--- src/rtl/eth_arb_pkg.sv ---
// Shared types and constants for the Ethernet stream arbiter.
package eth_arb_pkg;

  localparam int unsigned DATA_W_DEFAULT = 64;
  localparam int unsigned KEEP_W_DEFAULT = DATA_W_DEFAULT / 8;
  localparam int unsigned STAT_W         = 32;
  localparam int unsigned IDX_W          = 3;

  typedef enum logic {
    IDLE = 1'b0,
    BUSY = 1'b1
  } arb_state_e;

endpackage

--- src/rtl/eth_stream_arbiter_rr_pick.sv ---
// Combinational round-robin picker: first requester after last_i (modulo NUM_IN)
// whose request bit is set.
module rr_pick
  import eth_arb_pkg::*;
#(
  parameter int unsigned NUM_IN = 4
) (
  input  logic [NUM_IN-1:0] req_i,
  input  logic [IDX_W-1:0]  last_i,
  output logic [IDX_W-1:0]  idx_o,
  output logic              found_o
);

  // Walk offsets 1..NUM_IN from the last winner; the first hit wins.
  always_comb begin
    idx_o   = '0;
    found_o = 1'b0;
    for (int unsigned off = 1; off <= NUM_IN; off++) begin
      for (int unsigned i = 0; i < NUM_IN; i++) begin
        if (!found_o && req_i[i] && (i == (32'(last_i) + off) % NUM_IN)) begin
          idx_o   = IDX_W'(i);
          found_o = 1'b1;
        end
      end
    end
  end

endmodule

--- src/rtl/eth_stream_arbiter.sv ---
// Packet-level round-robin arbiter merging NUM_IN Ethernet streams into one.
// Optional per-requester packet counters are enabled by defining ETH_ARB_STATS_EN.
module eth_stream_arbiter
  import eth_arb_pkg::*;
#(
  parameter int unsigned NUM_IN = 4,
  parameter int unsigned DATA_W = DATA_W_DEFAULT,
  localparam int unsigned KEEP_W = DATA_W / 8
) (
  input  logic                     clk,
  input  logic                     rst,
  input  logic [NUM_IN*DATA_W-1:0] stream_in_DATA,
  input  logic [NUM_IN*KEEP_W-1:0] stream_in_KEEP,
  input  logic [NUM_IN-1:0]        stream_in_LAST,
  input  logic [NUM_IN-1:0]        stream_in_VALID,
  output logic [NUM_IN-1:0]        stream_in_READY,
  output logic [DATA_W-1:0]        stream_out_DATA,
  output logic [KEEP_W-1:0]        stream_out_KEEP,
  output logic                     stream_out_LAST,
  output logic                     stream_out_VALID,
  input  logic                     stream_out_READY,
  output logic [2:0]               grant_idx,
  output logic                     busy,
  output logic [NUM_IN*32-1:0]     stat_pkt_count
);

  arb_state_e       state_q, state_d;
  logic [IDX_W-1:0] grant_q, grant_d;
  logic [IDX_W-1:0] last_q, last_d;
  logic [IDX_W-1:0] pick_idx;
  logic             pick_found;
  logic             hs_last;

  rr_pick #(.NUM_IN(NUM_IN)) u_pick (
    .req_i   (stream_in_VALID),
    .last_i  (last_q),
    .idx_o   (pick_idx),
    .found_o (pick_found)
  );

  // Output mux: forward the granted slice while BUSY, everything quiet in IDLE.
  always_comb begin
    stream_out_DATA  = '0;
    stream_out_KEEP  = '0;
    stream_out_LAST  = 1'b0;
    stream_out_VALID = 1'b0;
    stream_in_READY  = '0;
    if (state_q == BUSY) begin
      for (int unsigned i = 0; i < NUM_IN; i++) begin
        if (grant_q == IDX_W'(i)) begin
          stream_out_DATA    = stream_in_DATA[i*DATA_W +: DATA_W];
          stream_out_KEEP    = stream_in_KEEP[i*KEEP_W +: KEEP_W];
          stream_out_LAST    = stream_in_LAST[i];
          stream_out_VALID   = stream_in_VALID[i];
          stream_in_READY[i] = stream_out_READY;
        end
      end
    end
  end

  assign hs_last = (state_q == BUSY) && stream_out_VALID && stream_out_READY && stream_out_LAST;

  // Next-state: grab a winner from IDLE, release on the LAST handshake.
  always_comb begin
    state_d = state_q;
    grant_d = grant_q;
    last_d  = last_q;
    unique case (state_q)
      IDLE: begin
        if (pick_found) begin
          grant_d = pick_idx;
          state_d = BUSY;
        end
      end
      BUSY: begin
        if (hs_last) begin
          last_d  = grant_q;
          state_d = IDLE;
        end
      end
      default: state_d = IDLE;
    endcase
  end

  // State register; last_q resets to NUM_IN-1 so requester 0 is searched first.
  always_ff @(posedge clk) begin
    if (rst) begin
      state_q <= IDLE;
      grant_q <= '0;
      last_q  <= IDX_W'(NUM_IN - 1);
    end else begin
      state_q <= state_d;
      grant_q <= grant_d;
      last_q  <= last_d;
    end
  end

  assign busy      = (state_q == BUSY);
  assign grant_idx = grant_q;

`ifdef ETH_ARB_STATS_EN
  logic [NUM_IN-1:0][STAT_W-1:0] cnt_q, cnt_d;

  // Count completed packets per requester; wraps naturally at 2^STAT_W.
  always_comb begin
    cnt_d = cnt_q;
    for (int unsigned i = 0; i < NUM_IN; i++) begin
      if (hs_last && (grant_q == IDX_W'(i))) begin
        cnt_d[i] = cnt_q[i] + STAT_W'(1);
      end
    end
  end

  // Counter registers.
  always_ff @(posedge clk) begin
    if (rst) begin
      cnt_q <= '0;
    end else begin
      cnt_q <= cnt_d;
    end
  end

  assign stat_pkt_count = cnt_q;
`else
  assign stat_pkt_count = '0;
`endif

endmodule

--- config.mk ---
export PLATFORM = ihp-sg13g2
export DESIGN_NAME = eth_stream_arbiter
export DESIGN_NICKNAME = d
export VERILOG_FILES = /design/src/rtl/eth_arb_pkg.sv /design/src/rtl/eth_stream_arbiter_rr_pick.sv /design/src/rtl/eth_stream_arbiter.sv
export SDC_FILE = /design/constraint.sdc
export NUM_CORES = 1
export LEC_CHECK = 0
export BUFFER_PORTS_ARGS = -buffer_cell sg13g2_buf_2
export CORE_AREA = 25 25 169 158
export DETAILED_ROUTE_END_ITERATION = 10
export DIE_AREA = 0 0 194 183
export PLACE_DENSITY = 0.74
export SLEW_MARGIN = 25
export SYNTH_ARGS = -nofsm -noshare
export SYNTH_HDL_FRONTEND = slang
export SYNTH_SLANG_ARGS = --single-unit
--- constraint.sdc ---
create_clock -name clk -period 1.1 [get_ports clk]
set_input_delay 0.22 -clock clk [delete_from_list [all_inputs] [get_ports clk]]
set_output_delay 0.22 -clock clk [all_outputs]
set_load 0.03 [all_outputs]
--- ihp-sg13g2_excerpts/config.mk ---
# From ihp-sg13g2/config.mk (excerpt)
# The design's config.mk overrides what is set with ?=.
export DONT_USE_CELLS += \
sg13g2_lgcp_1 \
sg13g2_sighold \
sg13g2_slgcp_1 \
sg13g2_dfrbp_2
export IO_PLACER_V ?= Metal2
export IO_PLACER_H ?= Metal3
export MIN_ROUTING_LAYER    ?= Metal2
export MAX_ROUTING_LAYER    ?= Metal5
--- ihp-sg13g2_excerpts/tech.lef ---
# From ihp-sg13g2/lef/sg13g2_tech.lef (excerpt)
LAYER Metal2
  TYPE ROUTING ;
  DIRECTION VERTICAL ;
  PITCH 0.48 ;
  WIDTH 0.20 ;
END Metal2
LAYER Metal3
  TYPE ROUTING ;
  DIRECTION HORIZONTAL ;
  PITCH 0.42 ;
  WIDTH 0.20 ;
END Metal3
LAYER Metal4
  TYPE ROUTING ;
  DIRECTION VERTICAL ;
  PITCH 0.48 ;
  WIDTH 0.20 ;
END Metal4
LAYER Metal5
  TYPE ROUTING ;
  DIRECTION HORIZONTAL ;
  PITCH 0.42 ;
  WIDTH 0.20 ;
END Metal5
# From ihp-sg13g2/lef/sg13g2_stdcell.lef (excerpt)
SITE CoreSite
  CLASS CORE ;
  SIZE 0.48 BY 3.78 ;
END CoreSite
--- ihp-sg13g2_excerpts/setRC.tcl ---
# From ihp-sg13g2/setRC.tcl (excerpt)
# kohm/um and pF/um, for estimates until the routed wires are extracted.
set_layer_rc -layer Metal2 -resistance 2.53519E-03 -capacitance 1.69121E-04
set_layer_rc -layer Metal3 -resistance 1.54329E-03 -capacitance 1.82832E-04
set_layer_rc -layer Metal4 -resistance 6.31424E-04 -capacitance 1.66454E-04
set_layer_rc -layer Metal5 -resistance 6.84051E-04 -capacitance 8.57431E-05
set_wire_rc -signal -resistance 2.07259E-03 -capacitance 1.73072E-04
set_wire_rc -clock -resistance 2.48603E-03 -capacitance 1.44812E-04
--- ihp-sg13g2_excerpts/cells.lib ---
/* Parts of the Liberty data used for synthesis and timing (excerpt, values as in the source). It
   holds, for a selection of cell families, the type with the most total area after synthesis of run
   1. It also covers part of the worst setup path after synthesis of run 1. Delay tables are given
   for some arcs of that path, cut to the rows and columns near its slews and loads. Where several
   tables fit an arc's edges, the slowest sets its delay; tables that set no delay on this path are
   left out. The other tables are samples, cut to their first index points. Other cells, attributes
   and tables are omitted. */
/* ihp-sg13g2/lib/sg13g2_stdcell_typ_1p20V_25C.lib */
library (sg13g2_stdcell_typ_1p20V_25C) {
  delay_model : table_lookup;
  capacitive_load_unit (1,pf);
  leakage_power_unit : "1pW";
  time_unit : "1ns";
  voltage_unit : "1V";
  nom_temperature : 25;
  nom_voltage : 1.2;
  operating_conditions (sg13g2_stdcell_typ_1p20V_25C) {
    process : 1;
    temperature : 25;
    voltage : 1.2;
  }
  power_lut_template (POWER_7x7ds1) {
    variable_1 : input_transition_time;
    variable_2 : total_output_net_capacitance;
  }
  lu_table_template (TIMING_DELAY_7x7ds1) {
    variable_1 : input_net_transition;
    variable_2 : total_output_net_capacitance;
  }
  cell (sg13g2_and2_1) {
    area : 9.072;
    cell_leakage_power : 137.61;
    pin (X) {
      direction : "output";
      function : "(A*B)";
      max_capacitance : 0.3;
      timing () {
        related_pin : "B";
        timing_sense : positive_unate;
        timing_type : combinational;
        cell_fall (TIMING_DELAY_7x7ds1) {
          index_1 ("0.0186, 0.0966, 0.174");
          index_2 ("0.0234, 0.039");
          values ( \
            "0.117965, 0.153018", \
            "0.155017, 0.190214", \
            "0.179861, 0.215178" \
          );
        }
      }
    }
    pin (A) {
      direction : "input";
      capacitance : 0.00254256;
    }
    pin (B) {
      direction : "input";
      capacitance : 0.00253612;
    }
  }
  cell (sg13g2_buf_1) {
    area : 7.2576;
    cell_leakage_power : 110.317;
    pin (X) {
      direction : "output";
      function : "A";
      max_capacitance : 0.3;
    }
    pin (A) {
      direction : "input";
      capacitance : 0.00226339;
    }
  }
  cell (sg13g2_buf_8) {
    area : 23.5872;
    pin (X) {
      direction : "output";
      function : "A";
      max_capacitance : 2.4;
      timing () {
        related_pin : "A";
        timing_sense : positive_unate;
        timing_type : combinational;
        cell_rise (TIMING_DELAY_7x7ds1) {
          index_1 ("0.0186, 0.0966, 0.174");
          index_2 ("0.001, 0.1872");
          values ( \
            "0.0558704, 0.128711", \
            "0.0936785, 0.167695", \
            "0.118276, 0.194256" \
          );
        }
      }
    }
    pin (A) {
      direction : "input";
      capacitance : 0.00856578;
    }
  }
  cell (sg13g2_dfrbpq_1) {
    area : 48.9888;
    pin (Q) {
      direction : "output";
      function : "IQ";
      max_capacitance : 0.3;
      timing () {
        related_pin : "CLK";
        timing_sense : non_unate;
        timing_type : rising_edge;
        cell_rise (TIMING_DELAY_7x7ds1) {
          index_1 ("0.0186, 0.0966, 0.174");
          index_2 ("0.001, 0.0234, 0.039");
          values ( \
            "0.156312, 0.221556, 0.264872", \
            "0.193883, 0.259702, 0.303134", \
            "0.219552, 0.28525, 0.328671" \
          );
        }
      }
    }
    pin (CLK) {
      direction : "input";
      capacitance : 0.00276968;
    }
    pin (D) {
      direction : "input";
      capacitance : 0.00141962;
    }
    pin (RESET_B) {
      direction : "input";
      capacitance : 0.00508666;
    }
    ff (IQ,IQN) {
      clear : "RESET_B'";
      clocked_on : "CLK";
      next_state : "D";
    }
  }
  cell (sg13g2_mux4_1) {
    area : 38.1024;
    cell_leakage_power : 464.975;
    pin (X) {
      direction : "output";
      function : "(A0*(!S0*!S1))+(A1*(S0*!S1))+(A2*(!S0*S1))+(A3*(S0*S1))";
      max_capacitance : 0.3;
      timing () {
        related_pin : "S0";
        timing_sense : negative_unate;
        timing_type : combinational;
        when : "(A2 * !A3 * S1)";
        cell_fall (TIMING_DELAY_7x7ds1) {
          index_1 ("0.0186, 0.0966");
          index_2 ("0.001, 0.0234");
          values ( \
            "0.194835, 0.275779", \
            "0.234428, 0.315231" \
          );
        }
      }
      internal_power () {
        related_pin : "S1";
        rise_power (POWER_7x7ds1) {
          index_1 ("0.0186, 0.0966, 0.174");
          index_2 ("0.001, 0.0234");
          values ( \
            "0.00743647, 0.00773567", \
            "0.00772987, 0.00809227", \
            "0.00800182, 0.00827592" \
          );
        }
      }
    }
    pin (A0) {
      direction : "input";
      capacitance : 0.0027824;
    }
    pin (A1) {
      direction : "input";
      capacitance : 0.00275974;
    }
    pin (A2) {
      direction : "input";
      capacitance : 0.00278105;
    }
    pin (A3) {
      direction : "input";
      capacitance : 0.00284281;
    }
    pin (S0) {
      direction : "input";
      capacitance : 0.00824878;
    }
    pin (S1) {
      direction : "input";
      capacitance : 0.00501805;
    }
  }
}
## Use of the excerpt's cells after synthesis of run 1

Instances and area:

| cell | number | total area (um^2) |
|---|---|---|
| mux4_1 | 73 | 2781.5 |
| buf_1 | 138 | 1001.5 |
| and2_1 | 72 | 653.2 |
| dfrbpq_1 | 5 | 244.9 |
| buf_8 | 10 | 235.9 |
| other types (17) | 60 | 551.6 |
| total | 358 | 5468.6 |

## Worst setup path after synthesis of run 1, arc by arc

OpenSTA, ideal clock, no wires.

| start of the path | value |
|---|---|
| kind | reg-to-output |
| clock arrival at the launching flip-flop | 0.0000 ns |

Arcs:

| cell | timing arc | edge in and out | input slew (ns) | load capacitance (pF) | arc delay (ns) |
|---|---|---|---|---|---|
| dfrbpq_1 | CLK->Q | rise->rise | 0.0000 | 0.0387 | 0.2549 |
| buf_8 | A->X | rise->rise | 0.1644 | 0.0452 | 0.1332 |
| buf_8 | A->X | rise->rise | 0.0418 | 0.0938 | 0.1036 |
| buf_8 | A->X | rise->rise | 0.0600 | 0.0983 | 0.1143 |
| mux4_1 | S0->X | rise->fall | 0.0626 | 0.0025 | 0.2225 |
| and2_1 | B->X | fall->fall | 0.0370 | 0.0300 | 0.1415 |

| at the end point | value |
|---|---|
| arrival | 0.9701 ns |
| data required time | 0.8800 ns |
| path slack | -0.0901 ns |

==> flow_results.xml, run 1 <==
<?xml version="1.0" encoding="UTF-8"?>
<metrics>
  <group name="setup_path">
    <metric name="arrival" unit="ns">0.98</metric>
    <metric name="cp_slowest_cell" unit="">sg13g2_mux4_1</metric>
    <metric name="critical_path.max_fanout" unit="">8</metric>
    <metric name="crit_path_start_kind" unit="">register</metric>
    <metric name="critical-path-max-stage-delay" unit="ns">0.22</metric>
    <metric name="critical_path.cell_chain" unit="">buf_4 -&gt; buf_16 -&gt; mux4_1 -&gt; and2_2 -&gt; buf_2</metric>
    <metric name="cp_top_family" unit="">buffers and inverters</metric>
    <metric name="timing.setup.critical_path_class" unit="">reg -&gt; out</metric>
    <metric name="timing.critical_path.required" unit="ns">0.88</metric>
    <metric name="critPathBufInv" unit="">3</metric>
    <metric name="worstSetupEndpointType" unit="">output pin</metric>
  </group>
  <group name="routing">
    <metric name="antenna_violating_nets_post_route" unit="">0</metric>
    <metric name="remaining_drc_errors" unit="">0</metric>
    <metric name="route.detailed.vias_per_inst" unit="">4.69</metric>
    <metric name="drt_iter0_drc" unit="">327</metric>
    <metric name="metal4_length" unit="µm">349</metric>
    <metric name="routedLengthmetal2" unit="mm">15.7</metric>
    <metric name="wl_per_cell" unit="µm">39.6</metric>
    <metric name="via_count" unit="">3618</metric>
    <metric name="detail_route.wirelength" unit="mm">30.5</metric>
    <metric name="detailed_routed_wire_length_on_metal3" unit="mm">14.5</metric>
    <metric name="drtPass1Iterations" unit="">4</metric>
  </group>
  <group name="synth">
    <metric name="synth.lib_cells_used.distinct" unit="">22</metric>
    <metric name="synth_compound_area_frac" unit="">0.0219</metric>
    <metric name="flip_flop_and_latch_count_after_synthesis" unit="">5</metric>
    <metric name="synth_cells" unit="">358</metric>
    <metric name="sequential_to_total_area_share_from_yosys_stat" unit="">0.0448</metric>
    <metric name="synth_comb_area_leader" unit="">multiplexers</metric>
    <metric name="synth.cell_area" unit="µm²">5470</metric>
    <metric name="synth_xor_xnor_area_share" unit="">0</metric>
    <metric name="simple_logic_cell_fraction_of_the_synthesized_area" unit="">0.160</metric>
    <metric name="yosys_warnings" unit="">1</metric>
    <metric name="syn-mean-instance-area" unit="µm²">15.3</metric>
    <metric name="yosys-mux-area-fraction" unit="">0.522</metric>
  </group>
  <group name="floorplanning">
    <metric name="floorplan.die.height" unit="µm">183</metric>
    <metric name="io-pin-count" unit="">509</metric>
    <metric name="tapcell.inserted" unit="">0</metric>
    <metric name="floorplan.initialDensity" unit="">0.296</metric>
    <metric name="core_area" unit="µm²">18400</metric>
    <metric name="total_die_area" unit="µm²">35500</metric>
    <metric name="fp-row-count" unit="">34</metric>
    <metric name="chipWidth" unit="µm">194</metric>
  </group>
  <group name="cells_and_area">
    <metric name="post_route_cells_drive_above_1_share" unit="">0.593</metric>
    <metric name="design.final.nets" unit="">1072</metric>
    <metric name="final_cell_count_no_fill" unit="">772</metric>
    <metric name="fillCellCount" unit="">1033</metric>
    <metric name="diodes" unit="">0</metric>
    <metric name="multi_input_comb_area" unit="µm²">3930</metric>
    <metric name="most_frequent_cells_in_the_layout" unit="">359 x sg13g2_buf_2, 129 x sg13g2_tielo, 73 x sg13g2_mux4_1, 37 x sg13g2_and2_1, 35 x sg13g2_and2_2</metric>
    <metric name="area_growth" unit="%">79.8</metric>
    <metric name="seqCellArea" unit="µm²">249</metric>
    <metric name="mostFrequentLayoutCell" unit="">sg13g2_buf_2</metric>
  </group>
  <group name="sta">
    <metric name="grt_setup_unrepaired" unit="">true</metric>
    <metric name="timing_hold_violations_final" unit="">0</metric>
    <metric name="period_minus_slack" unit="ns">1.20</metric>
    <metric name="setup_violations" unit="">77</metric>
    <metric name="setup_ws" unit="ns">-0.104</metric>
    <metric name="slew_at_the_pin_closest_to_its_max_slew_limit" unit="ns">0.198</metric>
    <metric name="max_slew_vio_count" unit="">0</metric>
    <metric name="max_clock_freq" unit="GHz">0.830</metric>
    <metric name="layout_worst_path_cycle_share" unit="">1.09</metric>
    <metric name="max_fanout_violation_count" unit="">0</metric>
    <metric name="maxSlewHeadroom" unit="">0.921</metric>
    <metric name="fin_worst_skew" unit="ns">0.000444</metric>
  </group>
  <group name="status">
    <metric name="result_of_the_run" unit="">finished, violations left</metric>
    <metric name="violations" unit="">negative setup slack</metric>
  </group>
  <group name="power_and_ir_drop">
    <metric name="clock_power_share" unit="">0.062</metric>
    <metric name="power.density" unit="nW/µm²">431</metric>
    <metric name="seqPwrFrac" unit="">0.068</metric>
    <metric name="p_switching" unit="mW">1.81</metric>
    <metric name="combPwrFrac" unit="">0.869</metric>
    <metric name="switching_share" unit="">0.427</metric>
    <metric name="ir_drop" unit="mV">3.77</metric>
    <metric name="power.internal" unit="mW">2.43</metric>
    <metric name="p_leak" unit="nW">633</metric>
  </group>
  <group name="place">
    <metric name="port-buffer-count" unit="">379</metric>
    <metric name="placed_cells_incl_taps" unit="">761</metric>
    <metric name="preCtsSetupSlack" unit="ns">-0.123</metric>
    <metric name="hpwlAfterDp" unit="mm">28.7</metric>
    <metric name="final_weighted_congestion_of_routability_driven_global_placement" unit="">0.654</metric>
  </group>
  <group name="clock_tree">
    <metric name="cts_max_path_buffers" unit="">2</metric>
    <metric name="cts.sink_count" unit="">5</metric>
    <metric name="clkLatencyLatePin" unit="ns">0.12</metric>
    <metric name="clk_transition_reported_paths" unit="ns">0.02</metric>
    <metric name="clock_buffers_created_by_tritoncts" unit="">3</metric>
    <metric name="tritoncts_clock_tree" unit="">done</metric>
    <metric name="depth_of_the_cts_h_tree" unit="">1</metric>
    <metric name="cts.root.buffer_cell" unit="">sg13g2_buf_8</metric>
  </group>
  <group name="global_routing">
    <metric name="global_route.overflow_total" unit="">0</metric>
    <metric name="global_route.usage.total" unit="">0.105</metric>
    <metric name="grt_max_degree" unit="">9</metric>
    <metric name="via_count_of_the_first_global_routing_pass" unit="">3999</metric>
    <metric name="antenna_found_initial" unit="">0</metric>
    <metric name="wire_length_of_the_first_global_routing_pass" unit="mm">39.1</metric>
  </group>
  <group name="run">
    <metric name="timing.max_cap.violations" unit="">0</metric>
  </group>
  <group name="min_path">
    <metric name="hold_path_class" unit="">in -&gt; reg</metric>
  </group>
</metrics>
==> worst reg2reg max path: stages, from the launching register on <==
cell and delay [ns]:
sg13g2_dfrbpq_2 0.20, sg13g2_buf_8 0.11, sg13g2_buf_16 0.09, sg13g2_mux2_1 0.16, sg13g2_buf_1 0.09, sg13g2_nand2b_1 0.07
sg13g2_a21oi_2 0.11, sg13g2_mux2_1 0.18
==> area by class of cell <==
cell class	count	area share
Timing Repair Buffer	435	0.465
Clock buffer	3	0.00720
Clock inverter	1	0.000554
Sequential cell	5	0.0253
Inverter	6	0.00351
Multi-Input combinational cell	188	0.400
Tie cell	134	0.0989
==> cells in the mapped netlist, drive strengths merged <==
| cell | count | area (µm²) |
|---|---|---|
| mux4 | 73 | 2780 |
| mux2 | 4 | 72.6 |
| a221oi | 1 | 14.5 |
| inv | 6 | 32.7 |
| dfrbpq | 5 | 245 |
| nand3b | 1 | 12.7 |
| nand3 | 1 | 9.07 |
| tielo | 1 | 7.26 |
| a21oi | 7 | 68.9 |
| nand2b | 4 | 36.3 |
| buf | 157 | 1330 |
| nor3 | 3 | 27.2 |
| o21ai | 4 | 36.3 |
| tiehi | 1 | 7.26 |
| or2 | 2 | 18.1 |
| nor2 | 10 | 72.6 |
| nand2 | 6 | 43.5 |
| and2 | 72 | 653 |
==> registers in the layout, summed over array words and instances, names as in the netlist <==
register   count
busy           1
grant_idx      2
last_q         2
==> path summary, 6_finish.rpt <==
check	from	endpoint	slack (ns)	cells past startpoint
worst max register to register	grant_idx[1]	last_q[1]	-0.04	7
worst min register to register	last_q[0]	last_q[0]	0.47	2
worst max-delay path	grant_idx[1]	stream_out_KEEP[0]	-0.10	5
worst min-delay path	rst	last_q[0]	0.39	3
==> stage by stage <==
stage	util	cell area [µm²]	total power [mW]	TNS [ns]	hold slack, ns
final	0.533	9830	4.23	-5.31	0.386
after global routing	0.533	9830	4.43	-9.89	0.390
after CTS	0.531	9790	4.19	-6.55	0.375
after detailed placement	0.507	9350	3.72	-0.854	0.468
after global placement	0.507	9340	3.69	0	0.447
after floorplan	-	6500	2.68	-0.287	0.375
==> cell families (layout without fill, tap and decap cells) <==
group | count (synthesis) | count (layout)
other | 2 | 134
muxes | 77 | 77
and+or+nand+nor | 99 | 99
buffers and inverters | 163 | 445
DFF | 5 | 5
AOI/OAI and AO/OA | 12 | 12
==> power by group through the flow <==
stage	clock (mW)	combinational [mW]	sequential (mW)
finish	0.264	3.68	0.290
global route	0.280	3.86	0.294
CTS	0.268	3.63	0.291
floorplan	0	2.38	0.297
global placement	0	3.40	0.290
detailed placement	0	3.43	0.292
==> layer usage <==
metal / share of wire / GRT usage / up-vias
Metal5: 0.0011 / 0 / -
Metal1: - / - / 1931
Metal2: 0.51 / 0.251 / 1630
Metal3: 0.47 / 0.176 / 55
Metal4: 0.011 / 0.000995 / 2
==> what timing repair did <==
item                                    CTS  global route
resized for setup                        40             4
setup buffers                             5             2
pin swaps                                 2             1
endpoints found under the setup margin   75            81
hold buffers                              0             0
(Power assumes the default switching activity.)
==> inputs of run 2 (changes only) <==
Settings changed: CORE_AREA 25 25 169 158 to 25 25 182 170, DIE_AREA 0 0 194 183 to 0 0 207 195, PLACE_DENSITY 0.74 to 0.64.
==> run 2 against run 1 <==
  * The run still ends with negative setup slack unresolved
  * Register-to-register slack worse by 0.04 ns
  * Hold slack worse by 0.010 ns
  * First-iteration DRC count down 36%
  * Largest cell class unchanged
==> flow_results.xml, run 2 (synthesized netlist as in run 1, its figures left out) <==
<?xml version="1.0" encoding="UTF-8"?>
<metrics>
  <group name="status">
    <metric name="result_of_the_run" unit="">finished, violations left</metric>
    <metric name="violations" unit="">negative setup slack</metric>
  </group>
  <group name="floorplanning">
    <metric name="core_area" unit="µm²">21900</metric>
    <metric name="total_die_area" unit="µm²">40400</metric>
    <metric name="fp-row-count" unit="">37</metric>
    <metric name="io-pin-count" unit="">509</metric>
    <metric name="tapcell.inserted" unit="">0</metric>
    <metric name="floorplan.initialDensity" unit="">0.250</metric>
    <metric name="chipWidth" unit="µm">207</metric>
    <metric name="floorplan.die.height" unit="µm">195</metric>
  </group>
  <group name="setup_path">
    <metric name="reg_to_reg_setup_timing_slack" unit="ns">-0.08</metric>
    <metric name="crit_path_start_kind" unit="">register</metric>
    <metric name="cp_top_family" unit="">buffers and inverters</metric>
    <metric name="critical-path-max-stage-delay" unit="ns">0.24</metric>
    <metric name="r2r-start" unit="">grant_idx[1]</metric>
    <metric name="critPathBufInv" unit="">3</metric>
    <metric name="timing.critical_path.required" unit="ns">0.88</metric>
    <metric name="cp_slowest_cell" unit="">sg13g2_dfrbpq_2</metric>
    <metric name="timing.setup.critical_path_class" unit="">reg -&gt; out</metric>
    <metric name="rr_worst_depth" unit="">7</metric>
    <metric name="regToRegEndpoint" unit="">last_q[1]</metric>
    <metric name="worstSetupEndpointType" unit="">output pin</metric>
    <metric name="critical_path.cell_chain" unit="">buf_16 -&gt; buf_8 -&gt; mux4_1 -&gt; and2_1 -&gt; buf_4</metric>
    <metric name="arrival" unit="ns">1.00</metric>
    <metric name="critical_path.max_fanout" unit="">8</metric>
  </group>
  <group name="power_and_ir_drop">
    <metric name="report.power.total" unit="mW">4.79</metric>
    <metric name="power.density" unit="nW/µm²">446</metric>
    <metric name="ir_drop" unit="mV">4.73</metric>
    <metric name="p_leak" unit="nW">820</metric>
  </group>
  <group name="routing">
    <metric name="via_count" unit="">3736</metric>
    <metric name="detail_route.wirelength" unit="mm">32.5</metric>
    <metric name="detailed_routed_wire_length_on_metal3" unit="mm">15.3</metric>
    <metric name="drt_iter0_drc" unit="">210</metric>
    <metric name="route.detailed.vias_per_inst" unit="">4.78</metric>
    <metric name="metal4_length" unit="µm">415</metric>
    <metric name="maxUsedRoutingLayer" unit="">Metal4</metric>
    <metric name="routedLengthmetal2" unit="mm">16.8</metric>
    <metric name="antenna_violating_nets_post_route" unit="">0</metric>
    <metric name="remaining_drc_errors" unit="">0</metric>
    <metric name="wl_per_cell" unit="µm">41.6</metric>
    <metric name="drtPass1Iterations" unit="">4</metric>
  </group>
  <group name="sta">
    <metric name="max_fanout_violation_count" unit="">0</metric>
    <metric name="fin_hold_ws" unit="ns">0.376</metric>
    <metric name="setup_ws" unit="ns">-0.117</metric>
    <metric name="timing_hold_violations_final" unit="">0</metric>
    <metric name="setup_violations" unit="">81</metric>
    <metric name="fin_worst_skew" unit="ns">0.00159</metric>
    <metric name="max_slew_vio_count" unit="">0</metric>
    <metric name="grt_setup_unrepaired" unit="">true</metric>
    <metric name="setup-tns-final" unit="ns">-6.68</metric>
    <metric name="maxSlewHeadroom" unit="">0.920</metric>
    <metric name="slew_at_the_pin_closest_to_its_max_slew_limit" unit="ns">0.200</metric>
    <metric name="layout_worst_path_cycle_share" unit="">1.11</metric>
    <metric name="period_minus_slack" unit="ns">1.22</metric>
    <metric name="max_clock_freq" unit="GHz">0.822</metric>
  </group>
  <group name="min_path">
    <metric name="hold_start" unit="">rst</metric>
    <metric name="whs_path_depth" unit="">4</metric>
    <metric name="hold_path_end" unit="">grant_idx[0]</metric>
    <metric name="hold_path_class" unit="">in -&gt; reg</metric>
  </group>
  <group name="global_routing">
    <metric name="antenna_found_initial" unit="">0</metric>
    <metric name="global_route.usage.total" unit="">0.0988</metric>
    <metric name="grt_max_degree" unit="">9</metric>
    <metric name="wire_length_of_the_first_global_routing_pass" unit="mm">42.0</metric>
    <metric name="global_route.overflow_total" unit="">0</metric>
    <metric name="via_count_of_the_first_global_routing_pass" unit="">4153</metric>
  </group>
  <group name="cells_and_area">
    <metric name="final_cell_count_no_fill" unit="">781</metric>
    <metric name="area_growth" unit="%">96.5</metric>
    <metric name="layout.core_utilization" unit="">0.491</metric>
    <metric name="post_route_cells_drive_above_1_share" unit="">0.615</metric>
    <metric name="most_frequent_cells_in_the_layout" unit="">316 x sg13g2_buf_2, 129 x sg13g2_tielo, 73 x sg13g2_mux4_1, 59 x sg13g2_buf_8</metric>
    <metric name="mostFrequentLayoutCell" unit="">sg13g2_buf_2</metric>
    <metric name="diodes" unit="">0</metric>
    <metric name="final_design_area_no_fill" unit="µm²">10700</metric>
    <metric name="fillCellCount" unit="">1254</metric>
    <metric name="design.final.nets" unit="">1081</metric>
    <metric name="seqCellArea" unit="µm²">249</metric>
    <metric name="multi_input_comb_area" unit="µm²">3950</metric>
  </group>
  <group name="place">
    <metric name="hpwlAfterDp" unit="mm">29.3</metric>
    <metric name="port-buffer-count" unit="">379</metric>
    <metric name="placed_cells_incl_taps" unit="">764</metric>
    <metric name="preCtsSetupSlack" unit="ns">-0.0365</metric>
    <metric name="dpl-instance-area" unit="µm²">9400</metric>
    <metric name="final_weighted_congestion_of_routability_driven_global_placement" unit="">0.680</metric>
  </group>
  <group name="clock_tree">
    <metric name="tritoncts_clock_tree" unit="">done</metric>
    <metric name="clkLatencyLatePin" unit="ns">0.12</metric>
    <metric name="cts.sink_count" unit="">5</metric>
    <metric name="count_of_hold_fix_buffers_inserted_at_cts" unit="">0</metric>
    <metric name="depth_of_the_cts_h_tree" unit="">1</metric>
    <metric name="cts.root.buffer_cell" unit="">sg13g2_buf_8</metric>
    <metric name="clk_transition_reported_paths" unit="ns">0.02</metric>
    <metric name="clock_buffers_created_by_tritoncts" unit="">3</metric>
    <metric name="cts_max_path_buffers" unit="">2</metric>
  </group>
  <group name="run">
    <metric name="timing.max_cap.violations" unit="">0</metric>
  </group>
</metrics>
[run 2: cell type report]
| class | instances | area share |
|---|---|---|
| Clock buffer | 3 | 0.00659 |
| Sequential cell | 5 | 0.0231 |
| Clock inverter | 1 | 0.000507 |
| Tie cell | 134 | 0.0905 |
| Multi-Input combinational cell | 188 | 0.368 |
| Inverter | 6 | 0.00338 |
| Timing Repair Buffer | 444 | 0.508 |
[run 2: worst max path at each step]
stage                      start                   to  slack [ns]  cells after the start
global route        grant_idx[1]  stream_out_DATA[35]       -0.18                      5
global placement    grant_idx[1]  stream_out_DATA[44]      -0.004                      5
finish              grant_idx[1]  stream_out_DATA[13]       -0.12                      5
CTS                 grant_idx[1]  stream_out_DATA[27]       -0.14                      5
floorplan           grant_idx[1]  stream_out_DATA[34]       -0.03                      5
detailed placement  grant_idx[1]  stream_out_DATA[44]       -0.04                      5
[run 2: power by group]
| part | switching, mW | internal [mW] |
|---|---|---|
| sequential | 0.0307 | 0.270 |
| clock | 0.0644 | 0.202 |
| combinational | 1.81 | 2.40 |
[run 2: what timing repair did]
| action | in CTS | in global routing |
|---|---|---|
| pin swaps | 6 | 4 |
| setup endpoints to repair | 79 | 81 |
| resized for setup | 131 | 33 |
| cloned | 0 | 0 |
| setup buffers | 4 | 9 |
[run 2: worst reg2reg max path, stage delays in order, from the launching register on]
cell             delay (ns)
sg13g2_dfrbpq_2        0.23
sg13g2_buf_16          0.11
sg13g2_buf_16          0.08
sg13g2_mux2_1          0.15
sg13g2_buf_1           0.09
sg13g2_nand2b_1        0.08
sg13g2_a21oi_2         0.14
sg13g2_mux2_1          0.19
[run 2: metal layers]
layer / up-vias / track usage
Metal5: - / 0
Metal4: 0 / 0.000214
Metal3: 70 / 0.166
Metal2: 1717 / 0.236
Metal1: 1949 / -
==> inputs of run 3 (changes only) <==
Settings changed: MAX_ROUTING_LAYER set to Metal4, RECOVER_POWER set to 100, SLEW_MARGIN 25 to 10.
==> run 3 against run 2 <==
  * Combinational power barely moved
  * Critical endpoint is now stream_out_DATA[35]
  * The run still ends with negative setup slack unresolved
  * Clock-buffer cell count did not move
  * Hold slack improved by 0.0035 ns
  * Sequential power barely moved
  * Clock power barely moved
  * Largest cell class unchanged
  * Cell area barely moved
  * Via count rose by 0.19%
  * Worst setup slack improved by 0.0071 ns
  * Non-clock buffer count did not move
  * Power barely moved
  * Clock skew barely moved
  * Maximum frequency rose by 0.58%
==> flow_results.xml, run 3 (synthesized netlist as in run 1, its figures left out) <==
<?xml version="1.0" encoding="UTF-8"?>
<metrics>
  <group name="sta">
    <metric name="max_slew_vio_count" unit="">0</metric>
    <metric name="max_fanout_violation_count" unit="">0</metric>
    <metric name="period_minus_slack" unit="ns">1.21</metric>
    <metric name="setup_violations" unit="">81</metric>
    <metric name="slew_at_the_pin_closest_to_its_max_slew_limit" unit="ns">0.204</metric>
    <metric name="setup_ws" unit="ns">-0.110</metric>
    <metric name="layout_worst_path_cycle_share" unit="">1.10</metric>
    <metric name="timing_hold_violations_final" unit="">0</metric>
    <metric name="maxSlewHeadroom" unit="">0.919</metric>
    <metric name="max_clock_freq" unit="GHz">0.827</metric>
    <metric name="grt_setup_unrepaired" unit="">true</metric>
    <metric name="fin_worst_skew" unit="ns">0.00199</metric>
  </group>
  <group name="setup_path">
    <metric name="arrival" unit="ns">0.99</metric>
    <metric name="timing.critical_path.required" unit="ns">0.88</metric>
    <metric name="worstSetupEndpointType" unit="">output pin</metric>
    <metric name="regToRegEndpoint" unit="">last_q[1]</metric>
    <metric name="critical_path.max_fanout" unit="">8</metric>
    <metric name="reg_to_reg_setup_timing_slack" unit="ns">-0.08</metric>
    <metric name="timing.setup.critical_path_class" unit="">reg -&gt; out</metric>
    <metric name="crit_path_start_kind" unit="">register</metric>
    <metric name="rr_worst_depth" unit="">7</metric>
    <metric name="r2r-start" unit="">grant_idx[1]</metric>
  </group>
  <group name="global_routing">
    <metric name="grt_max_degree" unit="">9</metric>
    <metric name="wire_length_of_the_first_global_routing_pass" unit="mm">42.1</metric>
    <metric name="antenna_found_initial" unit="">0</metric>
    <metric name="global_route.overflow_total" unit="">0</metric>
    <metric name="global_route.usage.total" unit="">0.136</metric>
    <metric name="via_count_of_the_first_global_routing_pass" unit="">4174</metric>
  </group>
  <group name="routing">
    <metric name="route.detailed.vias_per_inst" unit="">4.79</metric>
    <metric name="wl_per_cell" unit="µm">41.6</metric>
    <metric name="antenna_violating_nets_post_route" unit="">0</metric>
    <metric name="via_count" unit="">3743</metric>
    <metric name="remaining_drc_errors" unit="">0</metric>
    <metric name="detail_route.wirelength" unit="mm">32.5</metric>
    <metric name="drt_iter0_drc" unit="">273</metric>
    <metric name="drtPass1Iterations" unit="">4</metric>
  </group>
  <group name="power_and_ir_drop">
    <metric name="ir_drop" unit="mV">4.74</metric>
    <metric name="report.power.total" unit="mW">4.78</metric>
    <metric name="power.density" unit="nW/µm²">446</metric>
    <metric name="p_leak" unit="nW">820</metric>
  </group>
  <group name="floorplanning">
    <metric name="io-pin-count" unit="">509</metric>
    <metric name="chipWidth" unit="µm">207</metric>
    <metric name="floorplan.die.height" unit="µm">195</metric>
    <metric name="tapcell.inserted" unit="">0</metric>
    <metric name="floorplan.initialDensity" unit="">0.250</metric>
    <metric name="core_area" unit="µm²">21900</metric>
    <metric name="total_die_area" unit="µm²">40400</metric>
    <metric name="fp-row-count" unit="">37</metric>
  </group>
  <group name="clock_tree">
    <metric name="tritoncts_clock_tree" unit="">done</metric>
    <metric name="clock_buffers_created_by_tritoncts" unit="">3</metric>
    <metric name="clkLatencyLatePin" unit="ns">0.12</metric>
    <metric name="cts.root.buffer_cell" unit="">sg13g2_buf_8</metric>
    <metric name="cts_max_path_buffers" unit="">2</metric>
    <metric name="cts.sink_count" unit="">5</metric>
    <metric name="clk_transition_reported_paths" unit="ns">0.02</metric>
    <metric name="depth_of_the_cts_h_tree" unit="">1</metric>
  </group>
  <group name="cells_and_area">
    <metric name="seqCellArea" unit="µm²">249</metric>
    <metric name="area_growth" unit="%">96.4</metric>
    <metric name="post_route_cells_drive_above_1_share" unit="">0.612</metric>
    <metric name="multi_input_comb_area" unit="µm²">3950</metric>
    <metric name="fillCellCount" unit="">1254</metric>
    <metric name="design.final.nets" unit="">1081</metric>
    <metric name="final_design_area_no_fill" unit="µm²">10700</metric>
    <metric name="most_frequent_cells_in_the_layout" unit="">314 x sg13g2_buf_2, 129 x sg13g2_tielo, 73 x sg13g2_mux4_1, 59 x sg13g2_buf_8</metric>
    <metric name="diodes" unit="">0</metric>
    <metric name="layout.core_utilization" unit="">0.491</metric>
    <metric name="mostFrequentLayoutCell" unit="">sg13g2_buf_2</metric>
  </group>
  <group name="place">
    <metric name="preCtsSetupSlack" unit="ns">-0.0365</metric>
    <metric name="final_weighted_congestion_of_routability_driven_global_placement" unit="">0.863</metric>
    <metric name="hpwlAfterDp" unit="mm">29.3</metric>
    <metric name="dpl-instance-area" unit="µm²">9400</metric>
    <metric name="port-buffer-count" unit="">379</metric>
  </group>
  <group name="run">
    <metric name="timing.max_cap.violations" unit="">0</metric>
  </group>
  <group name="min_path">
    <metric name="hold_start" unit="">rst</metric>
    <metric name="hold_path_class" unit="">in -&gt; reg</metric>
    <metric name="hold_path_end" unit="">last_q[0]</metric>
    <metric name="whs_path_depth" unit="">3</metric>
  </group>
  <group name="status">
    <metric name="result_of_the_run" unit="">finished, violations left</metric>
    <metric name="violations" unit="">negative setup slack</metric>
  </group>
</metrics>
run 3: how the worst max path moves through the flow:
stage,to,from,cells after the start,slack [ns]
3_3_place_gp,stream_out_DATA[44],grant_idx[1],5,-0.004
2_1_floorplan,stream_out_DATA[34],grant_idx[1],5,-0.03
5_1_grt,stream_out_DATA[35],grant_idx[1],5,-0.18
6_report,stream_out_DATA[35],grant_idx[1],5,-0.11
4_1_cts,stream_out_DATA[27],grant_idx[1],5,-0.14
3_5_place_dp,stream_out_DATA[44],grant_idx[1],5,-0.04
run 3: repair_timing:
action                                  CTS  global route
hold buffers                              0             0
pin swaps                                 6             4
resized for setup                       131            33
endpoints found under the setup margin   79            81
setup buffers                             4             9
run 3: layout make-up:
class / count / area share
inverter: 6 / 0.00338
tie: 134 / 0.0906
sequential: 5 / 0.0231
clock buffer: 3 / 0.00659
multi-input combinational: 188 / 0.368
timing repair buffer: 444 / 0.508
clock inverter: 1 / 0.000507
run 3: per-layer routing:
metal   global-route usage  share of wire  routed length [µm]
Metal5                   -              0                   0
Metal4                   0          0.025                 805
Metal3               0.166           0.47               15400
Metal2               0.235           0.50               16300
run 3: critical path, cell delays in order, from the launching register on:
cell             delay (ns)
sg13g2_dfrbpq_2        0.24
sg13g2_buf_16          0.12
sg13g2_buf_16          0.09
sg13g2_mux4_1          0.23
sg13g2_and2_2          0.10
sg13g2_buf_8           0.08
run 3: power breakdown:
part | total (mW) | switching, mW | internal, mW
Combinational | 4.22 | 1.81 | 2.40
Sequential | 0.300 | 0.0304 | 0.270
Clock | 0.269 | 0.0662 | 0.202
run 3: metrics by stage:
stage	setup TNS (ns)	hold slack, ns	instances
finish	-6.60	0.379	781
global route	-11.22	0.394	781
CTS	-7.43	0.377	772
detailed placement	-0.112	0.420	764
global placement	-0.00558	0.419	763
floorplan	-0.287	0.375	490
